==> src/rtl/column_pkg.sv <==
// column_pkg
// Shared word-size constants and the sequencer state type for the bit-serial
// column and the activation sequencer that feeds it.
// Contents:
//   WORDLEN, LOG2_WORDLEN  activation/weight word length and its log2
//   NROWS, LOG2_NROWS      rows per column and its log2
//   seq_state_e            sequencer FSM states
package column_pkg;

    localparam int WORDLEN      = 8;
    localparam int LOG2_WORDLEN = 3;
    localparam int NROWS        = 64;
    localparam int LOG2_NROWS   = 6;

    typedef enum logic {
        IDLE   = 1'b0,
        STREAM = 1'b1
    } seq_state_e;

endpackage

==> src/rtl/seq_delay_line.sv <==
// seq_delay_line
// Fixed-depth shift register carrying the {valid, last, bit index} tag of each
// streamed bit, so the column controls line up with the column's own pipeline.
// Ports:
//   clock, resetn            clock and async active-low reset
//   in_valid/in_last/in_idx  tag entering the line
//   out_valid/out_last/out_idx tag leaving the line DEPTH cycles later
//   any_valid                some stage holds a valid tag
module seq_delay_line
    import column_pkg::*;
#(
    parameter int DEPTH = 2,
    parameter int IDX_W = 3
) (
    input  logic             clock,
    input  logic             resetn,
    input  logic             in_valid,
    input  logic             in_last,
    input  logic [IDX_W-1:0] in_idx,
    output logic             out_valid,
    output logic             out_last,
    output logic [IDX_W-1:0] out_idx,
    output logic             any_valid
);

    localparam int TAG_W = IDX_W + 2;

    logic [DEPTH-1:0][TAG_W-1:0] stage_q;
    logic [DEPTH-1:0][TAG_W-1:0] stage_d;

    always_comb begin
        stage_d    = stage_q;
        stage_d[0] = {in_valid, in_last, in_idx};
        for (int i = 1; i < DEPTH; i++) begin
            stage_d[i] = stage_q[i-1];
        end
    end

    always_ff @(posedge clock or negedge resetn) begin
        if (!resetn) begin
            stage_q <= '0;
        end else begin
            stage_q <= stage_d;
        end
    end

    always_comb begin
        any_valid = 1'b0;
        for (int i = 0; i < DEPTH; i++) begin
            any_valid = any_valid | stage_q[i][TAG_W-1];
        end
    end

    assign {out_valid, out_last, out_idx} = stage_q[DEPTH-1];

endmodule

==> src/rtl/activation_sequencer.sv <==
// activation_sequencer
// Accepts an activation vector (one word per row) and streams it LSB first as
// one bit per row per cycle into a bit-serial column, together with the
// accumulator shift amount, accumulator clear and final-sum strobe aligned to
// the column's two-cycle latency. Back-to-back vectors stream with no bubble.
// Ports:
//   clock, resetn  clock and async active-low reset
//   act_valid/act  offered activation vector (NROWS x WORDLEN, unsigned)
//   act_ready      vector is accepted this cycle
//   ia             bit-serial activation bits, one per row
//   shift          bit index of the sum now leaving the column tree
//   acc_clear      column accumulator loads instead of accumulating
//   sum_valid      column sum is final this cycle
//   busy           a vector is streaming or still in the column pipeline
//
// state  | meaning
// IDLE   | nothing streaming, ready for a vector
// STREAM | driving bit bitcnt of the held vector; ready again on the last bit
module activation_sequencer #(
    parameter int WORDLEN      = column_pkg::WORDLEN,
    parameter int LOG2_WORDLEN = column_pkg::LOG2_WORDLEN,
    parameter int NROWS        = column_pkg::NROWS
) (
    input  logic                            clock,
    input  logic                            resetn,
    input  logic                            act_valid,
    input  logic [NROWS-1:0][WORDLEN-1:0]   act,
    output logic                            act_ready,
    output logic [NROWS-1:0]                ia,
    output logic [WORDLEN-1:0]              shift,
    output logic                            acc_clear,
    output logic                            sum_valid,
    output logic                            busy
);

    import column_pkg::*;

    localparam logic [LOG2_WORDLEN-1:0] BIT_LAST = LOG2_WORDLEN'(WORDLEN - 1);

    seq_state_e                    state_q, state_d;
    logic [LOG2_WORDLEN-1:0]       bitcnt_q, bitcnt_d;
    logic [NROWS-1:0][WORDLEN-1:0] hold_q, hold_d;
    logic [NROWS-1:0]              ia_q, ia_d;
    logic                          tag_valid_q, tag_valid_d;
    logic                          tag_last_q, tag_last_d;
    logic [LOG2_WORDLEN-1:0]       tag_idx_q, tag_idx_d;
    logic                          sum_valid_q, sum_valid_d;

    logic                          transfer;
    logic                          streaming;
    logic                          dl_valid;
    logic                          dl_last;
    logic [LOG2_WORDLEN-1:0]       dl_idx;
    logic                          dl_any;

    assign streaming = (state_q == STREAM);
    assign act_ready = (state_q == IDLE) || (streaming && (bitcnt_q == BIT_LAST));
    assign transfer  = act_valid && act_ready;

    always_comb begin
        state_d  = state_q;
        bitcnt_d = bitcnt_q;
        hold_d   = hold_q;
        case (state_q)
            IDLE: begin
                if (transfer) begin
                    state_d  = STREAM;
                    bitcnt_d = '0;
                end
            end
            STREAM: begin
                if (bitcnt_q == BIT_LAST) begin
                    // A vector accepted on the last bit streams next cycle with no bubble.
                    bitcnt_d = '0;
                    state_d  = transfer ? STREAM : IDLE;
                end else begin
                    bitcnt_d = bitcnt_q + LOG2_WORDLEN'(1);
                end
            end
            default: begin
                state_d  = IDLE;
                bitcnt_d = '0;
            end
        endcase
        if (transfer) begin
            hold_d = act;
        end
    end

    // The ia register is the first column pipeline stage; the tag register
    // travels alongside it so the delay line only has to cover the tree stage
    // and the accumulator-input stage.
    always_comb begin
        ia_d        = '0;
        tag_valid_d = streaming;
        tag_last_d  = streaming && (bitcnt_q == BIT_LAST);
        tag_idx_d   = streaming ? bitcnt_q : '0;
        if (streaming) begin
            for (int r = 0; r < NROWS; r++) begin
                ia_d[r] = hold_q[r][bitcnt_q];
            end
        end
    end

    always_ff @(posedge clock or negedge resetn) begin
        if (!resetn) begin
            state_q     <= IDLE;
            bitcnt_q    <= '0;
            hold_q      <= '0;
            ia_q        <= '0;
            tag_valid_q <= 1'b0;
            tag_last_q  <= 1'b0;
            tag_idx_q   <= '0;
            sum_valid_q <= 1'b0;
        end else begin
            state_q     <= state_d;
            bitcnt_q    <= bitcnt_d;
            hold_q      <= hold_d;
            ia_q        <= ia_d;
            tag_valid_q <= tag_valid_d;
            tag_last_q  <= tag_last_d;
            tag_idx_q   <= tag_idx_d;
            sum_valid_q <= sum_valid_d;
        end
    end

    seq_delay_line #(
        .DEPTH (2),
        .IDX_W (LOG2_WORDLEN)
    ) u_delay (
        .clock     (clock),
        .resetn    (resetn),
        .in_valid  (tag_valid_q),
        .in_last   (tag_last_q),
        .in_idx    (tag_idx_q),
        .out_valid (dl_valid),
        .out_last  (dl_last),
        .out_idx   (dl_idx),
        .any_valid (dl_any)
    );

    // The accumulator absorbs the last bit in the cycle after its shift, so the
    // sum is final one cycle later.
    assign sum_valid_d = dl_valid && dl_last;

    assign ia        = ia_q;
    assign shift     = dl_valid ? WORDLEN'(dl_idx) : '0;
    assign acc_clear = dl_valid && (dl_idx == '0);
    assign sum_valid = sum_valid_q;
    assign busy      = streaming || tag_valid_q || dl_any || sum_valid_q;

endmodule

==> config.mk <==
export PLATFORM = asap7
export DESIGN_NAME = activation_sequencer
export DESIGN_NICKNAME = d
export VERILOG_FILES = /design/src/rtl/column_pkg.sv /design/src/rtl/seq_delay_line.sv /design/src/rtl/activation_sequencer.sv
export SDC_FILE = /design/constraint.sdc
export NUM_CORES = 1
export LEC_CHECK = 0
export BUFFER_PORTS_ARGS = -buffer_cell BUFx2_ASAP7_75t_R
export CAP_MARGIN = 30
export CELL_PAD_IN_SITES_DETAIL_PLACEMENT = 0
export CELL_PAD_IN_SITES_GLOBAL_PLACEMENT = 1
export CORE_MARGIN = 1
export CORE_UTILIZATION = 49
export CORNER = TC
export DETAILED_ROUTE_END_ITERATION = 16
export PLACE_DENSITY = 0.86
export SETUP_SLACK_MARGIN = 30.0
export SYNTH_ARGS = -nofsm -noshare
export SYNTH_HDL_FRONTEND = slang
export SYNTH_HIERARCHICAL = 1
export SYNTH_MINIMUM_KEEP_SIZE = 0
export SYNTH_SLANG_ARGS = --single-unit
export TNS_END_PERCENT = 5
==> constraint.sdc <==
# times in ps, capacitances in fF
create_clock -name clock -period 800 [get_ports clock]
set_input_delay 160 -clock clock [delete_from_list [all_inputs] [get_ports clock]]
set_output_delay 160 -clock clock [all_outputs]
set_load 2 [all_outputs]
==> impl_metrics.tcl, run 1 <==
set metrics [dict create \
    grt_pass1_wl_um 14820 \
    drt_iter0_markers 936 \
    critPathMaxStageDelay_ps 83 \
    clk_path_buf_depth 3 \
    portBuffers 585 \
    n_antenna_cell 0 \
    critical_path_class "reg -> reg" \
    reg2reg_setup_slack_ps 284 \
    timing.final.crit_share 0.6455 \
    finalSetupTns_ps 0 \
    postCtsSetupRepairBufs 0 \
    outcome "finished with violations" \
    clk_pin_slew_ps 17 \
    cts.sinks 596 \
    cp-start-kind "flip-flop" \
    ioPinCount 591 \
    setup_viol 0 \
    rsz0062_at_grt "no" \
    firstDrtPassIters 6 \
    worstPathRequired_ps 872 \
    ff2ff_path_depth 6 \
    wl_um 9894 \
    hold_depth 1 \
    fin_cells 4244 \
    ys_ff_latch 596 \
    maxCapViolations 0 \
    vdd_drop_max_v 0.003591 \
    relSlewSlack -0.0003689 \
    grt_usage 0.1197 \
    cp_data_arrival_time_ps 588 \
    setup_slack_ps 283.6 \
    routedWlPerCell_um 2.331 \
    syn_inst 2917 \
    grt_overflow_total 0 \
    die_w_um 31.23 \
    worst_pin_slew_ps 320.1 \
    tritoncts "built" \
    cellLeakagePower_nw 328.6 \
    globalplace.congestion 0.5789 \
    max_freq_mhz 1937 \
    hold_slack_ps 42.38 \
    vias_per_cell 6.939 \
    numCtsBuffers 34 \
    r2r_start "bitcnt_q[1]$_DFFE_PN0P_" \
    violations "max-slew violations" \
    post_cts_resized 0 \
    synthDistinctLibCells 21 \
    grt_pass1_vias 26630 \
    crit_path_frequent_cell "BUFx6f" \
    slowest_stage "AO21x2" \
    netlist_area_um2 418.7 \
    rows 107 \
    dp_slack_ps 315.8 \
    clock_latency_ps 95 \
    drive_above_1_share 0.3217 \
    hold_viol_final 0 \
    drv_slew 2 \
    hp-class "reg -> reg" \
    min_to "u_delay/stage_d[6]$_DFF_PN0_" \
    cts-root-buf "BUFx8" \
    syn2layout_area_growth_pct 19.19 \
    ant_nets 0 \
    die_y_um 31.23 \
    grt_max_degree 163 \
    fin_skew_ps 9.882 \
    start_util 0.4970 \
    via_count 29450 \
    postSynthAreaPerCell_um2 0.1435 \
    dp.cells 4179 \
    final_area_um2 499.0 \
    die_area_um2 975.3 \
    cp_cell_sequence "BUFx6f -> OR3x1 -> AO21x2 -> BUFx6f -> NAND2x1 -> OA21x2" \
    p_per_area_nw_per_um2 8900 \
    endpoint_kind "flip-flop" \
    hpwl_um 6747 \
    fp.coreArea_um2 842.4 \
    min_period_ps 516.4 \
    placed_cell_area_um2 483.3 \
    num-nets-final 4465 \
    finalPower_mw 4.441 \
    worstHoldStart "tag_idx_q[1]$_DFF_PN0_" \
    yosysSeqAreaShare 0.5396 \
    reg2reg_to "hold_q[72]$_DFFE_PN0P_" \
    post-route-util 0.5923 \
    route.detailed.drc 0 \
    crit_path_max_fanout 106 \
    ys_warn_count 33 \
    h-tree-depth 2 \
    cts_hold_buf 0 \
]
## critical path: cells and delay by family (launching register included)
family | cells | cell delay, ps
compound gates | 2 | 111
buf+inv | 2 | 111
simple gates | 2 | 101
flops | 1 | 64
## area by class of cell
type                    instances  area, um^2
multi-input cells            1754       161.2
fillers                      4691       343.4
well taps                     268       7.815
inverters                     345       15.28
flip-flops and latches        596       225.9
repair buffers                618       48.14
clock inverters                12       1.196
clock buffers                  50       13.18
tie cells                     601       26.29
## flip-flops by register name, indices dropped and copies added (netlist names)
register,flops
hold_q,512
ia,64
u_delay/stage_d,5
bitcnt_q,3
tag_idx_q,3
u_delay/out_idx,3
state_q,1
sum_valid,1
tag_last_q,1
tag_valid_q,1
u_delay/out_last,1
u_delay/out_valid,1
## kinds of logic (layout without fill, tap and decap cells)
group	count (synthesis)	after routing	share of synthesized area
AND/OR/NAND/NOR	786	786	0.1644
buffers and inverters	564	1025	0.07512
AO/OA/AOI/OAI	968	968	0.2205
flip-flops	596	596	0.5396
other	3	601	0.0003134
## Yosys cell counts
cell type,n,area share
TIEHIx1,2,0.00021
INVx1,334,0.035
AO32x1,1,0.00028
TIELOx1,1,0.00010
BUFx2,203,0.035
NAND2x2,1,0.00035
AO21x1,641,0.13
NOR2x1,257,0.054
AND2x2,262,0.055
OA21x2,131,0.032
INVx2,11,0.0015
DFFASRHQNx1,596,0.54
AOI21x1,2,0.00056
NAND2x1,262,0.055
OR3x1,1,0.00021
BUFx3,16,0.0033
OAI21x1,1,0.00028
AND3x1,1,0.00021
AND4x1,1,0.00024
OA211x2,192,0.053
OR4x1,1,0.00024
## placed cells by master, fill, tap and decap left out, types with 12 or more instances in the layout
| cell | Yosys | routed |
|---|---|---|
| DFFASRHQNx1 | 596 | 596 |
| BUFx6f | 0 | 13 |
| BUFx2 | 203 | 588 |
| NOR2x1 | 257 | 257 |
| AO21x1 | 641 | 640 |
| OA21x2 | 131 | 131 |
| INVx1 | 334 | 333 |
| OA211x2 | 192 | 192 |
| BUFx16f | 0 | 32 |
| TIEHIx1 | 2 | 596 |
| BUFx10 | 0 | 12 |
| NAND2x1 | 262 | 262 |
| AND2x2 | 262 | 262 |
## metal layers
metal / wire, um / GRT usage / vias to the layer above
M2: 3430 / 0.2778 / 16200
M4: 1336 / 0.04539 / 428
M5: 664 / 0.04674 / 4
M1: - / - / 10840
M3: 4461 / 0.2255 / 1977
M7: 0 / 0 / -
M6: 0 / 0 / 0
## report_power, final
part	total, mW	switching [mW]	internal [mW]
registers	1.72	0.234	1.48
logic	2.06	0.983	1.07
clock network	0.665	0.314	0.351
total	4.44	1.53	2.91
## how the worst max path moves through the flow
stage / startpoint / end / slack [ps] / cells past startpoint
floorplan: act_valid / hold_q[105]$_DFFE_PN0P_ / 467 / 6
global placement: act_valid / hold_q[72]$_DFFE_PN0P_ / 317 / 5
detailed placement: act_valid / hold_q[72]$_DFFE_PN0P_ / 316 / 5
CTS: bitcnt_q[1]$_DFFE_PN0P_ / act_ready / 302 / 4
global route: bitcnt_q[1]$_DFFE_PN0P_ / hold_q[72]$_DFFE_PN0P_ / 274 / 6
finish: bitcnt_q[1]$_DFFE_PN0P_ / hold_q[72]$_DFFE_PN0P_ / 284 / 6
No activity file was read; power rests on OpenSTA's default activity.
==> run 2: changes to the inputs <==
- CORE_UTILIZATION: 49 -> 45
- PLACE_DENSITY: 0.86 -> 0.8
- clock period: 800 -> 515 ps (I/O delays scaled with it)
==> impl_metrics.tcl, run 2 (synthesized netlist as in run 1, its figures left out) <==
set metrics [dict create \
    multi_input_area_um2 161.2 \
    h-tree-depth 2 \
    vdd_drop_max_v 0.005274 \
    cp-start-kind "flip-flop" \
    setup_slack_ps 38.25 \
    grt_usage 0.1136 \
    grt_pass1_wl_um 15310 \
    cts-root-buf "BUFx8" \
    relSlewSlack 0.002432 \
    dp.cells 4204 \
    postCtsSetupRepairBufs 0 \
    fin_cells 4264 \
    grt_max_degree 171 \
    critPathLaunch "state_q$_DFF_PN0_" \
    via_count 29510 \
    placed_cell_area_um2 485.2 \
    grt_pass1_vias 26670 \
    globalplace.congestion 0.5664 \
    clk_pin_slew_ps 17 \
    routedWlPerCell_um 2.408 \
    finalSetupTns_ps 0 \
    regMostFlops "hold_q" \
    rsz0062_at_grt "no" \
    final_area_um2 499.6 \
    outcome "completed" \
    wl_um 10270 \
    num-nets-final 4476 \
    rows 112 \
    fp.coreArea_um2 921.0 \
    clk_path_buf_depth 3 \
    route.detailed.drc 0 \
    cellLeakagePower_nw 329.4 \
    die_y_um 32.50 \
    tritoncts "built" \
    maxCapViolations 0 \
    hp-class "in -> async" \
    r2r_start "state_q$_DFF_PN0_" \
    timing.final.crit_share 0.9257 \
    p_per_area_nw_per_um2 13790 \
    fin_skew_ps 10.31 \
    dp_slack_ps 129.4 \
    clock_latency_ps 95 \
    numCtsBuffers 35 \
    n_antenna_cell 0 \
    crit_path_max_fanout 109 \
    grt_overflow_total 0 \
    layout_common_cells "AO21x1 (640), DFFASRHQNx1 (596), TIEHIx1 (596)" \
    ioPinCount 591 \
    ant_nets 0 \
    start_util 0.4546 \
    post_cts_resized 0 \
    portBuffers 585 \
    setup_viol 0 \
    ff_latch_area_um2 225.9 \
    worst_pin_slew_ps 319.2 \
    num-fill-cells 5115 \
    endpoint_kind "flip-flop" \
    cts.sinks 596 \
    die_w_um 32.50 \
    critical_path_class "reg -> reg" \
    hpwl_um 7068 \
    final_common_cell "AO21x1" \
    syn2layout_area_growth_pct 19.34 \
    hold_viol_final 0 \
    largest_register_ffs 512 \
    worstPathRequired_ps 603 \
    drive_above_1_share 0.3229 \
    max_freq_mhz 2098 \
    drv_slew 0 \
    cp_data_arrival_time_ps 565 \
    ff2ff_path_depth 7 \
    min_period_ps 476.7 \
    cts_hold_buf 0 \
    vias_per_cell 6.920 \
    drt_iter0_markers 837 \
    die_area_um2 1056 \
    firstDrtPassIters 4 \
]
## run 2: critical path, stage by stage (launching register included)
cell         delay, ps
DFFASRHQNx1         94
INVx2               39
AOI21x1             23
BUFx3               29
BUFx10              30
BUFx24              56
AND2x2              62
AO21x1              23
## run 2: cell type report
class | count | share of cell area
Clock buffer | 49 | 0.02492
Clock inverter | 10 | 0.003093
Inverter | 345 | 0.03058
Multi-Input combinational cell | 1754 | 0.3226
Sequential cell | 596 | 0.4522
Tap cell | 281 | 0.01640
Tie cell | 601 | 0.05261
Timing Repair Buffer | 628 | 0.09764
## run 2: stage by stage
step                total power [mW]    util  hold WS (ps)
floorplan                      5.435       -         46.63
global placement               5.867  0.5268         46.96
detailed placement             5.893  0.5268         47.54
CTS                            6.894  0.5420         13.86
global route                   7.142  0.5425         10.27
finish                         6.888  0.5425         16.29
## run 2: metal layers
layer | part of all wire | global-route usage | wire length [um]
M5 | 0.056 | 0.04003 | 578
M2 | 0.36 | 0.2655 | 3730
M6 | 0 | 0 | 0
M7 | 0 | 0 | 0
M3 | 0.47 | 0.2203 | 4792
M4 | 0.11 | 0.03645 | 1166
## run 2: final timing paths
check / slack [ps] / end
min reg2reg: 46 / u_delay/stage_d[7]$_DFF_PN0_
max in group asynchronous: 282 / ia[28]$_DFF_PN0_
min in group clock: 25 / hold_q[204]$_DFFE_PN0P_
max reg2reg: 38 / hold_q[465]$_DFFE_PN0P_
min: 16 / hold_q[468]$_DFFE_PN0P_
max: 38 / hold_q[465]$_DFFE_PN0P_
## run 2: power breakdown
group / leakage [nW] / switching (mW) / internal, mW / total [mW]
Sequential: 102 / 0.369 / 2.31 / 2.68
Combinational: 207 / 1.54 / 1.67 / 3.20
Clock: 20.6 / 0.493 / 0.516 / 1.01
==> run 3: changes to the inputs <==
- CORE_ASPECT_RATIO: default -> 1.1
==> impl_metrics.tcl, run 3 (synthesized netlist as in run 1, its figures left out) <==
set metrics [dict create \
    outcome "completed" \
    start_util 0.4523 \
    die_y_um 33.99 \
    worst_pin_slew_ps 282.6 \
    fp.coreArea_um2 925.6 \
    cts-root-buf "BUFx8" \
    globalplace.congestion 0.5682 \
    postCtsSetupRepairBufs 0 \
    grt_util_m4 0.04000 \
    hp-class "in -> async" \
    hpwl_um 7000 \
    routedWlPerCell_um 2.385 \
    die_w_um 31.08 \
    timing.final.crit_share 0.7965 \
    grt_pass1_vias 26540 \
    portBuffers 585 \
    p_per_area_nw_per_um2 13800 \
    route.detailed.drc 0 \
    wl_m2_um 3691 \
    h-tree-depth 2 \
    min_period_ps 410.2 \
    max_freq_mhz 2438 \
    cts_hold_buf 0 \
    wl_um 10230 \
    cts.sinks 596 \
    ioPinCount 591 \
    clk_path_buf_depth 3 \
    worstPathRequired_ps 585 \
    m4WireLength_um 1262 \
    cellLeakagePower_nw 333.2 \
    grt_pass1_wl_um 15240 \
    maxCapViolations 0 \
    final_common_cell "AO21x1" \
    ant_nets 0 \
    cp_data_arrival_time_ps 480 \
    relSlewSlack 0.1170 \
    num-fill-cells 5075 \
    grt_max_degree 145 \
    tritoncts "built" \
    post_cts_resized 0 \
    wl_m3_um 4708 \
    hold_slack_ps 15.63 \
    regMostFlops "hold_q" \
    hold_viol_final 0 \
    largest_register_ffs 512 \
    n_antenna_cell 0 \
    cp-start-kind "flip-flop" \
    drv_slew 0 \
    setup_viol 0 \
    die_area_um2 1056 \
    vdd_drop_max_v 0.005339 \
    clock_latency_ps 94 \
    drt_iter0_markers 742 \
    rows 118 \
    critical_path_class "reg -> reg" \
    grt_use_m2 0.2684 \
    post-route-util 0.5425 \
    numCtsBuffers 35 \
    rsz0062_at_grt "no" \
    syn2layout_area_growth_pct 19.93 \
    grt_util_m3 0.2181 \
    endpoint_kind "flip-flop" \
    num-nets-final 4484 \
    drive_above_1_share 0.3242 \
    via_count 29350 \
    finalSetupTns_ps 0 \
    crit_path_max_fanout 101 \
    grt_overflow_total 0 \
    vias_per_cell 6.847 \
    ff2ff_path_depth 5 \
    firstDrtPassIters 4 \
    clk_pin_slew_ps 17 \
    grt-busiest-layer "M2" \
    layout_common_cells "AO21x1 (640), DFFASRHQNx1 (596), TIEHIx1 (596)" \
    fin_skew_ps 9.080 \
    grt_usage 0.1138 \
]
-- run 3: final timing paths --
| check | startpoint | to | slack (ps) |
|---|---|---|---|
| max | state_q$_DFF_PN0_ | hold_q[77]$_DFFE_PN0P_ | 105 |
| max in group asynchronous | resetn | hold_q[457]$_DFFE_PN0P_ | 329 |
| max reg2reg | state_q$_DFF_PN0_ | hold_q[77]$_DFFE_PN0P_ | 105 |
| min in group clock | act[460] | hold_q[460]$_DFFE_PN0P_ | 28 |
| min reg2reg | tag_idx_q[2]$_DFF_PN0_ | u_delay/stage_d[7]$_DFF_PN0_ | 46 |
| min | resetn | hold_q[202]$_DFFE_PN0P_ | 16 |
-- run 3: final cells by class --
type                    count  area [um^2]  share of cell area
repair buffers            636        50.94              0.1015
multi-input cells        1754        161.2              0.3210
clock inverters            10        1.021            0.002033
tie cells                 601        26.29             0.05235
flip-flops and latches    596        225.9              0.4500
inverters                 345        15.28             0.03043
clock buffers              49        12.85             0.02558
well taps                 296        8.631             0.01719
-- run 3: per-stage QoR --
stage | power [mW] | cells | area, um^2 | setup slack (ps)
3_3_place_gp | 5.880 | 4224 | 486.6 | 146.7
4_1_cts | 6.930 | 4284 | 500.8 | 134.9
5_1_grt | 7.188 | 4287 | 502.1 | 119.4
2_1_floorplan | 5.435 | 3515 | 444.8 | 238.2
6_report | 6.927 | 4287 | 502.1 | 104.8
3_5_place_dp | 5.912 | 4225 | 486.9 | 143.3
-- run 3: worst max-delay path: stages, from the launching register on --
cell and delay (ps):
DFFASRHQNx1 93, INVx2 35, AOI21x1 51, BUFx6f 53, AND2x2 51, AO21x1 17
-- run 3: layer usage --
layer  share of wire  vias up
M4              0.12      387
M2              0.36    16230
M6                 0        0
M5             0.055        0
M3              0.46     1864
M1                 -    10880
M7                 0        -
-- run 3: report_power, final --
group          leakage [nW]  switching [mW]  internal [mW]
combinational           211            1.54           1.69
sequential              102           0.366           2.31
clock                  21.1           0.490          0.532
total                   333            2.40           4.53
